## config.mk

```make
export PLATFORM = asap7
export DESIGN_NAME = fetch_queue_flat
export DESIGN_NICKNAME = d
export VERILOG_FILES = /design/src/rtl/fetch_queue_if.sv /design/src/rtl/fetch_queue.sv /design/src/flat_wrapper.sv
export SDC_FILE = /design/constraint.sdc
export NUM_CORES = 1
export LEC_CHECK = 0
export ABC_AREA = 1
export BUFFER_PORTS_ARGS = -buffer_cell BUFx2_ASAP7_75t_R
export CORE_ASPECT_RATIO = 1.2
export CORE_MARGIN = 1
export CORE_UTILIZATION = 40
export CORNER = TC
export DETAILED_ROUTE_END_ITERATION = 6
export GPL_TIMING_DRIVEN = 0
export RECOVER_POWER = 25
export SLEW_MARGIN = 40
export SYNTH_ARGS = -nofsm -noshare
export SYNTH_HDL_FRONTEND = slang
export SYNTH_SLANG_ARGS = --single-unit
export TNS_END_PERCENT = 30
```

## constraint.sdc

```tcl
# times in ps, capacitances in fF
create_clock -name clk -period 330 [get_ports clk]
set_input_delay 16.5 -clock clk [delete_from_list [all_inputs] [get_ports clk]]
set_output_delay 16.5 -clock clk [all_outputs]
set_load 1 [all_outputs]
```

## src/rtl/fetch_queue_if.sv

```systemverilog
// Fetch front-end bundle: redirect, instruction memory read port, decode stream.
// master = fetch_queue side, slave = memory/decode/branch side.
interface fetch_queue_if #(
    parameter int SIZE = 32
);
    logic            redirect;
    logic [SIZE-1:0] redirect_addr;
    logic            imem_req;
    logic [SIZE-1:0] imem_addr;
    logic            imem_ack;
    logic [31:0]     imem_data;
    logic            instr_valid;
    logic            instr_ready;
    logic [31:0]     instr_data;
    logic [SIZE-1:0] instr_pc;

    modport master (
        input  redirect, redirect_addr,
        output imem_req, imem_addr,
        input  imem_ack, imem_data,
        output instr_valid, instr_data, instr_pc,
        input  instr_ready
    );

    modport slave (
        output redirect, redirect_addr,
        input  imem_req, imem_addr,
        output imem_ack, imem_data,
        input  instr_valid, instr_data, instr_pc,
        output instr_ready
    );
endinterface

```

## src/rtl/fetch_queue.sv

```systemverilog
// Instruction fetch queue: issues word reads and buffers {pc, instr} for decode.
// Ports: clk, rst (async active-low), bus (fetch_queue_if.master).
module fetch_queue #(
    parameter int SIZE  = 32,
    parameter int DEPTH = 4
) (
    input  logic          clk,
    input  logic          rst,
    fetch_queue_if.master bus
);
    localparam int PW = $clog2(DEPTH);
    localparam int CW = $clog2(DEPTH + 1);
    localparam logic [CW-1:0] FULL = CW'(DEPTH);

    typedef enum logic [1:0] {IDLE, REQ, DROP} state_t;

    state_t          state;
    logic [SIZE-1:0] faddr;
    logic [SIZE-1:0] daddr;
    logic [31:0]     q_data [DEPTH];
    logic [SIZE-1:0] q_pc   [DEPTH];
    logic [PW-1:0]   rd_ptr;
    logic [PW-1:0]   wr_ptr;
    logic [CW-1:0]   count;
    logic [CW-1:0]   count_next;
    logic            pop;
    logic            push;
    logic            has_room;

    assign pop  = (count != '0) && bus.instr_ready;
    assign push = (state == REQ) && bus.imem_ack && !bus.redirect;

    always_comb begin
        count_next = count;
        if (push && !pop)
            count_next = count + 1'b1;
        else if (!push && pop)
            count_next = count - 1'b1;
    end

    assign has_room = count_next < FULL;

    // daddr keeps the abandoned address visible until the memory acks it.
    assign bus.imem_req    = (state != IDLE);
    assign bus.imem_addr   = (state == DROP) ? daddr : faddr;
    assign bus.instr_valid = (count != '0);
    assign bus.instr_data  = q_data[rd_ptr];
    assign bus.instr_pc    = q_pc[rd_ptr];

    always_ff @(posedge clk or negedge rst) begin
        if (!rst) begin
            state  <= IDLE;
            faddr  <= '0;
            daddr  <= '0;
            rd_ptr <= '0;
            wr_ptr <= '0;
            count  <= '0;
            for (int i = 0; i < DEPTH; i++) begin
                q_data[i] <= '0;
                q_pc[i]   <= '0;
            end
        end else if (bus.redirect) begin
            count  <= '0;
            rd_ptr <= '0;
            wr_ptr <= '0;
            faddr  <= bus.redirect_addr & ~SIZE'(3);
            unique case (state)
                IDLE: state <= REQ;
                REQ: begin
                    if (!bus.imem_ack) begin
                        state <= DROP;
                        daddr <= faddr;
                    end
                end
                DROP: state <= bus.imem_ack ? REQ : DROP;
                default: state <= IDLE;
            endcase
        end else begin
            count <= count_next;
            if (pop)
                rd_ptr <= rd_ptr + 1'b1;
            if (push) begin
                q_data[wr_ptr] <= bus.imem_data;
                q_pc[wr_ptr]   <= faddr;
                wr_ptr         <= wr_ptr + 1'b1;
                faddr          <= faddr + SIZE'(4);
            end
            unique case (state)
                IDLE: state <= has_room ? REQ : IDLE;
                REQ: begin
                    if (bus.imem_ack)
                        state <= has_room ? REQ : IDLE;
                end
                DROP: begin
                    if (bus.imem_ack)
                        state <= REQ;
                end
                default: state <= IDLE;
            endcase
        end
    end
endmodule

```

## src/flat_wrapper.sv

```systemverilog
// flat-port wrapper written by rule: the top's interface ports become plain ports
module fetch_queue_flat 
#(
    parameter int SIZE  = 32,
    parameter int DEPTH = 4
)
  (clk, rst, bus_redirect, bus_redirect_addr, bus_imem_req, bus_imem_addr, bus_imem_ack, bus_imem_data, bus_instr_valid, bus_instr_data, bus_instr_pc, bus_instr_ready);
  fetch_queue_if #(.SIZE(SIZE)) bus_i ();
  input  logic clk;
  input  logic rst;
  input wire logic [$bits(bus_i.redirect)-1:0] bus_redirect;
  input wire logic [$bits(bus_i.redirect_addr)-1:0] bus_redirect_addr;
  output wire logic [$bits(bus_i.imem_req)-1:0] bus_imem_req;
  output wire logic [$bits(bus_i.imem_addr)-1:0] bus_imem_addr;
  input wire logic [$bits(bus_i.imem_ack)-1:0] bus_imem_ack;
  input wire logic [$bits(bus_i.imem_data)-1:0] bus_imem_data;
  output wire logic [$bits(bus_i.instr_valid)-1:0] bus_instr_valid;
  output wire logic [$bits(bus_i.instr_data)-1:0] bus_instr_data;
  output wire logic [$bits(bus_i.instr_pc)-1:0] bus_instr_pc;
  input wire logic [$bits(bus_i.instr_ready)-1:0] bus_instr_ready;
  assign bus_i.redirect = bus_redirect;
  assign bus_i.redirect_addr = bus_redirect_addr;
  assign bus_imem_req = bus_i.imem_req;
  assign bus_imem_addr = bus_i.imem_addr;
  assign bus_i.imem_ack = bus_imem_ack;
  assign bus_i.imem_data = bus_imem_data;
  assign bus_instr_valid = bus_i.instr_valid;
  assign bus_instr_data = bus_i.instr_data;
  assign bus_instr_pc = bus_i.instr_pc;
  assign bus_i.instr_ready = bus_instr_ready;
  fetch_queue #(.SIZE(SIZE), .DEPTH(DEPTH)) u_core (.clk(clk), .rst(rst), .bus(bus_i));
endmodule
```

### Word level (Yosys, flattened, before mapping)

Cells that the tools add are included.

| cells by class | value |
|---|---|
| add/sub/neg operators | 5 |
| order comparisons | 4 |
| eq/ne operators | 5 |
| mux-type cells | 28 |
| bitwise logic cells | 4 |
| reduce and logical (&&, ||, !) cells | 17 |

Operators by type and width:

| cell | number |
|---|---|
| 128-bit bitwise mux | 2 |
| 32-bit 2-to-1 mux | 8 |
| 32-bit binary-select mux with 2-bit select | 2 |
| 32-bit demux with 2-bit select | 1 |
| 32-bit by 3-bit adder with 32-bit output (second input constant) | 1 |
| 2-bit 2-to-1 mux | 9 |
| 2-bit case mux with 3 select lines | 2 |
| 3-bit 2-to-1 mux | 3 |
| 3-bit != test (second input constant) | 3 |
| 3-bit greater-or-equal comparator (second input constant) | 2 |
| 1-bit logical AND | 6 |
| 2-bit NOT with 3-bit output | 2 |
| 3-bit AND reduction | 2 |
| 2-bit nonzero test | 3 |
| 2-bit by 1-bit adder with 2-bit output (second input constant) | 2 |
| 3-bit by 1-bit adder with 3-bit output (second input constant) | 1 |
| 1-bit logical NOT | 3 |
| 3-bit by 1-bit < comparator with 1-bit output (second input constant) | 1 |
| 3-bit < comparator (second input constant) | 1 |
| 3-bit nonzero test | 1 |
| 3-bit by 1-bit subtractor with 3-bit output (second input constant) | 1 |
| 2-bit by 1-bit equality test with 1-bit output (second input constant) | 1 |
| 2-bit equality test (second input constant) | 1 |
| 2-bit logical NOT | 1 |
| 3 further kinds | 4 |

| storage, ports and cells | value |
|---|---|
| register bits | 329 |
| input port bits | 69 |
| output and inout bits | 98 |
| logic and storage cells | 77 |

### Longest topological paths before layout

Gate-level depths: netlist (run 1).

| depth | value |
|---|---|
| depth in word-level cells | 12 |
| gate-level depth with buffers | 9 |
| depth with buffers taken out | 8 |

### Worst setup path after synthesis (run 1)

No wires, ideal clock.

| timing path | value |
|---|---|
| kind | flip-flop to flip-flop |
| start point | reg u_core.state[1] |
| end point | reg u_core.q_pc[125] (netlist name) |
| library setup time | 18.9 ps |
| data arrival time | 257.9 ps |
| data required time | 311.1 ps |
| path slack | 53.2 ps |
| cell stages (with the launch flop) | 9 |
| buffers on the path | 3 |
| period minus slack after synthesis | 276.8 ps |
| cell sequence | DFFASRHQNx1 > NAND2x2 > NOR2x2 > BUFx12f > AND3x4 > BUFx6f > BUFx3 > NOR2x1 > AO21x2 |

| on the way | value |
|---|---|
| cells in the longest elaborated chain, start to end | 4 |

Ends and longest elaborated chain:

| what | line | text |
|---|---|---|
| start, declared | fetch_queue.sv:17 | `state_t state;` |
| start signal, assigned | fetch_queue.sv:75 | `DROP: state <= bus.imem_ack ? REQ : DROP;` |
| start signal, assigned | fetch_queue.sv:89 | `IDLE: state <= has_room ? REQ : IDLE;` |
| start signal, assigned | fetch_queue.sv:92 | `state <= has_room ? REQ : IDLE;` |
| 2-bit by 1-bit equality test with 1-bit output | fetch_queue.sv:31 | `assign push = (state == REQ) && bus.imem_ack && !bus.redirect;` |
| 1-bit logical AND (2 in series) | fetch_queue.sv:31 |  |
| 2-bit AND reduction (no source line) | -- |  |
| end signal, assigned by index | fetch_queue.sv:84 | `q_pc[wr_ptr] <= faddr;` |
| end, declared | fetch_queue.sv:21 | `logic [SIZE-1:0] q_pc [DEPTH];` |

No other way between the ends.
A chain may end at the register's enable or synchronous reset.

### Worst setup path in the final report (run 1)

| timing path | value |
|---|---|
| start point | reg u_core.rd_ptr[0] |
| end point | out bus_instr_data[3] |

| on the way | value |
|---|---|
| cells in the longest elaborated chain, start to end | 4 |

Ends and longest elaborated chain:

| what | line | text |
|---|---|---|
| start, declared | fetch_queue.sv:22 | `logic [PW-1:0] rd_ptr;` |
| start signal, assigned | fetch_queue.sv:81 | `rd_ptr <= rd_ptr + 1'b1;` |
| 2-bit NOT with 3-bit output (implied by the code) | fetch_queue.sv:47 | `assign bus.instr_data = q_data[rd_ptr];` |
| 32-bit binary-select mux with 2-bit select | fetch_queue.sv:47 |  |
| 32-bit 2-to-1 mux (implied by the code) (2 in series) | fetch_queue.sv:47 |  |
| end, declared | flat_wrapper.sv:18 | `output wire logic [$bits(bus_i.instr_data)-1:0] bus_instr_data;` |

No other way between the ends. The select of a mux whose other input is x is not followed.

==> results_dict.tcl, run 1 <==
set metrics [dict create \
    outcome "complete, but fails checks" \
    violations "setup timing" \
    wirelength_m2_um 2285 \
    wl_m3_um 3438 \
    crit_buf_inv 4 \
    drive_above_1_share 0.2823 \
    hold_viol_final 0 \
    cp.required_ps 314 \
    clkSinkCount 317 \
    dp_cells 2334 \
    p_sw_frac 0.3468 \
    io_pins 167 \
    fin_hold_ws_ps 4.294 \
    cts_made_buffers 19 \
    gp_routability_congestion 0.5748 \
    timing.critical_path.to_type "output pin" \
    clk_latency_ps 90 \
    instances_no_fill 2632 \
    routedWlPerCell_um 2.447 \
    fin_ws_ps -0.7045 \
    dpl.hpwl_um 4495 \
    rsz0062_at_grt "true" \
    critPathTopFamily "buffers and inverters" \
    netlist_instances 1651 \
    period_share 1.002 \
    grt_usage 0.1086 \
    io_buffers 160 \
    p_leak_uw 0.2231 \
    hold_class "in -> reg" \
    syn_avg_cell_area_um2 0.1454 \
    final_common_cell "AO21x1" \
    p_clk_frac 0.157 \
    startpoint_type "flip-flop" \
    grt_pass1_vias 17160 \
    route.m4.wl_um 605 \
    slew_violations 0 \
    synth-seq-cells 317 \
    rows 99 \
    p_switching_uw 1811 \
    route.detailed.drc 0 \
    preCtsSetupSlack_ps 16.18 \
    setup_viol 1 \
    root_buffer "BUFx8" \
    grt_max_degree 61 \
    ys_warn_count 1 \
    vdd_drop_max_v 0.005680 \
    drt_iter0_drc 358 \
    seq_area_frac_synth 0.5006 \
    wirelength_um 6440 \
    p_per_area_nw_per_um2 17230 \
    drtPass1Iterations 3 \
    die_area_um2 702.5 \
    cts_tree "built" \
    p_seq_frac 0.394 \
    syn2layout_area_growth_pct 26.21 \
    clock_skew_ps 9.193 \
    cpPeakStageDelay_ps 67 \
    p_int_uw 3409 \
    cts_buffer_depth 3 \
    ys_types 35 \
    vias_per_cell 7.021 \
    nets 2491 \
    grt_pass1_wl_um 9692 \
    chipHeight_um 28.83 \
    core_area_um2 596.1 \
    antenna_left 0 \
    maxCapViolCount 0 \
    fmax_ghz 3.024 \
    critPathKind "reg -> out" \
    crit_fanout 10 \
    slew_headroom 0.08808 \
    crit_chain "BUFx6f -> BUFx4f -> BUFx4f -> AO21x1 -> NAND2x1 -> BUFx2" \
    comb_power_share 0.448 \
    worst_pin_slew_ps 291.8 \
    period_needed_ps 330.7 \
    finalPower_uw 5220 \
    initial_utilization 0.4027 \
    vias 18480 \
    die_w_um 24.36 \
    diodes 0 \
    overflow 0 \
    arrival_ps 314 \
    final_cell_mix "AO21x1 (517), BUFx2 (450), NOR2x1 (356), DFFASRHQNx1 (317), TIEHIx1 (317)" \
    clk_pin_slew_worst_paths_ps 17 \
    crit_top_cell "BUFx4f" \
    critical-path-slowest-cell "DFFASRHQNx1" \
    cts_max_level 1 \
    syn_area_um2 240.0 \
]
==> cell families (layout without fill, tap and decap cells) <==
kind of cell              count (synthesis)  count (layout)  share of synthesized area
xor gates and xnor gates                  9               9                   0.006013
and+or+nand+nor                         494             494                     0.1832
DFF                                     317             317                     0.5006
other                                     2             321                  0.0003644
buffers and inverters                   176             640                    0.05612
AOI/OAI and AO/OA                       653             653                     0.2537
==> Yosys cell counts <==
| cell type | number | area (µm²) |
|---|---|---|
| AO21x1 | 517 | 45.23 |
| NOR2x1 | 358 | 31.32 |
| DFFASRHQNx1 | 317 | 120.2 |
| NAND2x1 | 108 | 9.448 |
| BUFx2 | 80 | 5.832 |
| AO21x2 | 60 | 6.124 |
| INVx1 | 51 | 2.231 |
| BUFx3 | 33 | 2.887 |
| OAI21x1 | 26 | 3.033 |
| AO22x1 | 12 | 1.575 |
| AOI22x1 | 11 | 1.604 |
| AOI21x1 | 9 | 1.050 |
| XOR2x2 | 9 | 1.443 |
| BUFx12f | 8 | 2.100 |
| AND3x1 | 7 | 0.6124 |
| OA21x2 | 7 | 0.7144 |
| AND2x2 | 5 | 0.4374 |
| NAND3x1 | 4 | 0.6415 |
| OR3x1 | 4 | 0.3499 |
| NAND2x2 | 3 | 0.4374 |
| NOR2x2 | 3 | 0.4374 |
| OA211x2 | 3 | 0.3499 |
| AO221x1 | 2 | 0.2916 |
| AO32x1 | 2 | 0.2333 |
| AOI211x1 | 2 | 0.3499 |
| AND3x4 | 1 | 0.2041 |
| AOI221x1 | 1 | 0.2041 |
| BUFx4f | 1 | 0.1166 |
| BUFx6f | 1 | 0.1458 |
| INVx2 | 1 | 0.05832 |
| INVx5 | 1 | 0.1021 |
| OAI22x1 | 1 | 0.1458 |
| OR2x2 | 1 | 0.08748 |
| TIEHIx1 | 1 | 0.04374 |
| TIELOx1 | 1 | 0.04374 |
==> worst reg2reg max path: stages (launching register included) <==
cell,delay (ps)
DFFASRHQNx1,67
INVx2,17
BUFx6f,19
NAND2x2,12
NOR2x2,21
AND3x1,30
BUFx3,26
BUFx4f,35
BUFx3,34
AO21x1,27
BUFx2,18
==> registers in the layout, summed over array words and instances (netlist names) <==
| name | cells |
|---|---|
| u_core.count | 3 |
| u_core.daddr | 30 |
| u_core.faddr | 30 |
| u_core.q_data | 128 |
| u_core.q_pc | 120 |
| u_core.rd_ptr | 2 |
| u_core.state | 2 |
| u_core.wr_ptr | 2 |
==> cell type report <==
type / count / area [µm²]
plain buffers: 123 / 14.26
clock buffers: 24 / 6.153
clock inverters: 9 / 0.8602
fillers: 3089 / 293.2
inverters: 53 / 2.639
multi-input cells: 1156 / 106.4
flip-flops and latches: 317 / 120.2
well taps: 198 / 5.774
tie cells: 321 / 14.04
repair buffers: 430 / 32.56
repair inverters: 1 / 0.08748
==> layer usage <==
| layer | share of wire | GRT usage |
|---|---|---|
| M2 | 0.35 | 0.2495 |
| M3 | 0.53 | 0.2448 |
| M4 | 0.094 | 0.01652 |
| M5 | 0.017 | 0.01475 |
| M6 | 0 | 0 |
| M7 | 0 | 0 |
==> worst paths after layout <==
check | from | end | slack, ps | depth (start not counted)
max | u_core.rd_ptr[0] | bus_instr_data[3] | -0.7 | 6
max reg2reg | u_core.state[0] | u_core.q_data[49] | 7 | 10
max in group asynchronous | rst | u_core.faddr[7] | 35 | 8
min in group asynchronous | rst | u_core.q_data[57] | 8 | 5
min reg2reg | u_core.q_data[24] | u_core.q_data[24] | 76 | 2
min | bus_imem_data[8] | u_core.q_data[72] | 4 | 5
==> stage by stage <==
stage | area, µm² | setup TNS [ps] | util
6_report | 303.0 | -0.7045 | 0.5082
5_1_grt | 303.0 | -713.6 | 0.5082
4_1_cts | 301.3 | -37.26 | 0.5054
3_5_place_dp | 274.2 | 0 | 0.4599
3_3_place_gp | 271.4 | -86398 | 0.4553
2_1_floorplan | 254.0 | 0 | -
==> power groups by stage <==
| stage | Sequential [µW] | Clock [µW] | Combinational, µW |
|---|---|---|---|
| 3_5_place_dp | 2080 | 0 | 2130 |
| 4_1_cts | 2050 | 831 | 2290 |
| 3_3_place_gp | 2090 | 0 | 2110 |
| 6_report | 2060 | 822 | 2340 |
| 5_1_grt | 2080 | 862 | 2460 |
| 2_1_floorplan | 2040 | 0 | 1620 |
==> timing repair <==
item | in CTS | in global routing
gates cloned | 0 | 4
resized for setup | 62 | 78
setup buffers | 3 | 2
endpoints found under the hold margin | 241 | 1
hold buffers | 255 | 1
setup endpoints to repair | 92 | 116
Power figures use the tool's default switching activity.
==> run 2, diff against run 1 <==
clock period = 315 ps   (was 330 ps; I/O delays follow)
==> results_dict.tcl, run 2 (synthesis results as in run 1) <==
set metrics [dict create \
    initial_utilization 0.4027 \
    p_leak_uw 0.2258 \
    nets 2476 \
    drt_iter0_drc 339 \
    rsz0062_at_grt "true" \
    post-route-util 0.5100 \
    grt_max_degree 61 \
    io_pins 167 \
    die_w_um 24.36 \
    crit_fanout 10 \
    p_seq_frac 0.398 \
    p_clk_frac 0.158 \
    top_regs "u_core.q_data x128, u_core.q_pc x120" \
    holdPathStages 5 \
    slew_headroom 0.04720 \
    drive_above_1_share 0.2857 \
    cts_tree "built" \
    die_area_um2 702.5 \
    period_share 1.050 \
    hold-path-endpoint "u_core.q_data[93]" \
    hold_class "in -> reg" \
    slew_violations 0 \
    syn2layout_area_growth_pct 26.65 \
    antenna_left 0 \
    root_buffer "BUFx8" \
    route.detailed.drc 0 \
    clk_pin_slew_worst_paths_ps 17 \
    final_common_cell "AO21x1" \
    grt_pass1_wl_um 9728 \
    vias 18600 \
    clock_skew_ps 8.770 \
    p_sw_frac 0.3495 \
    regMostFlops "u_core.q_data" \
    final_cell_mix "AO21x1 (517), BUFx2 (410), NOR2x1 (337), DFFASRHQNx1 (317), TIEHIx1 (317)" \
    cp.required_ps 299 \
    r2r_end "u_core.q_data[96]" \
    hold_viol_final 0 \
    maxCapViolCount 0 \
    vias_per_cell 7.106 \
    core_area_um2 596.1 \
    outcome "complete, but fails checks" \
    clkSinkCount 317 \
    diodes 0 \
    largest_reg_flops 128 \
    rows 99 \
    dpl.hpwl_um 4495 \
    ff2ff_path_depth 9 \
    critPathKind "reg -> out" \
    hp-start "bus_imem_data[29]" \
    p_switching_uw 1904 \
    cts_max_level 1 \
    grt_pass1_vias 17120 \
    vdd_drop_max_v 0.005755 \
    gp_routability_congestion 0.5748 \
    period_needed_ps 330.9 \
    cts_made_buffers 19 \
    finalPower_uw 5447 \
    comb_power_share 0.444 \
    io_buffers 160 \
    p_per_area_nw_per_um2 17920 \
    timing.critical_path.to_type "output pin" \
    violations "setup timing" \
    fmax_ghz 3.022 \
    overflow 0 \
    grt_usage 0.1092 \
    rr_startpoint "u_core.state[1]" \
    r2r_slack_ps -3 \
    wirelength_um 6489 \
    drtPass1Iterations 4 \
    cts_buffer_depth 3 \
    p_int_uw 3543 \
    clk_latency_ps 90 \
    setup_viol 101 \
    worst_pin_slew_ps 304.9 \
    routedWlPerCell_um 2.480 \
    chipHeight_um 28.83 \
    fin_ws_ps -15.87 \
    startpoint_type "flip-flop" \
    arrival_ps 315 \
]
## run 2: cell count changes in the layout (fill, tap and decap cells not counted)
cell | previous run | this run
NOR2x2 | 5 | 24
BUFx6f | 17 | 23
INVx5 | 3 | 4
NOR2x1 | 356 | 337
BUFx2 | 450 | 410
BUFx4f | 15 | 7
BUFx12f | 16 | 19
BUFx3 | 56 | 79
## run 2: worst max-delay path by stage
stage	start	endpoint
6_report	u_core.rd_ptr[0]	bus_instr_data[28]
5_1_grt	u_core.rd_ptr[0]	bus_instr_pc[15]
4_1_cts	u_core.rd_ptr[0]	bus_instr_pc[15]
3_5_place_dp	u_core.state[0]	u_core.q_data[90]
3_3_place_gp	rst	u_core.daddr[20]
2_1_floorplan	u_core.state[1]	u_core.q_pc[125]
## run 2: cell type report
class	count	area, µm²
clock inverter	9	0.8602
sequential	317	120.2
tie	321	14.04
multi-input combinational	1156	107.5
inverter	53	2.668
timing repair inverter	2	0.1604
tap	198	5.774
timing repair buffer	414	32.06
buffer	123	14.58
fill	3060	292.1
clock buffer	24	6.153
## run 2: metrics by stage
step / hold WS, ps / area [µm²] / std cells / TNS (ps) / setup slack (ps)
floorplan: -5.413 / 254.0 / 1970 / 0 / 38.24
global placement: 40.90 / 271.4 / 2328 / -90915 / -326.2
CTS: 0.07640 / 301.9 / 2609 / -898.3 / -16.21
detailed placement: 18.86 / 274.2 / 2334 / 0 / 1.183
finish: 3.938 / 304.0 / 2617 / -655.1 / -15.87
global route: 0.03293 / 304.0 / 2617 / -2323 / -27.48
## run 2: critical path, cell delays in order, from the launching register on
cell	delay (ps)
DFFASRHQNx1	65
BUFx6f	29
INVx8	13
BUFx6f	24
AO21x1	25
AO21x1	24
NAND2x1	15
BUFx2	23
## run 2: routing by layer
metal | wire length, µm | vias up | track usage
M1 | - | 6684 | -
M2 | 2294 | 10660 | 0.2511
M3 | 3473 | 1145 | 0.2461
M4 | 601 | 108 | 0.01636
M5 | 120 | 0 | 0.01492
M6 | 0 | 0 | 0
M7 | 0 | - | 0
## run 2: power by group through the flow
stage / combinational (µW) / sequential [µW] / clock (µW)
after detailed placement: 2240 / 2180 / 0
after global placement: 2210 / 2190 / 0
final: 2420 / 2170 / 860
after CTS: 2390 / 2150 / 871
after global routing: 2540 / 2190 / 902
after floorplan: 1700 / 2140 / 0
## run 2: timing repair
action	in CTS	in global routing
setup endpoints to repair	165	300
hold buffers	235	2
pin swaps	3	3
setup buffers	4	1
gates cloned	3	5
resized for setup	127	71
hold endpoints to repair	243	3
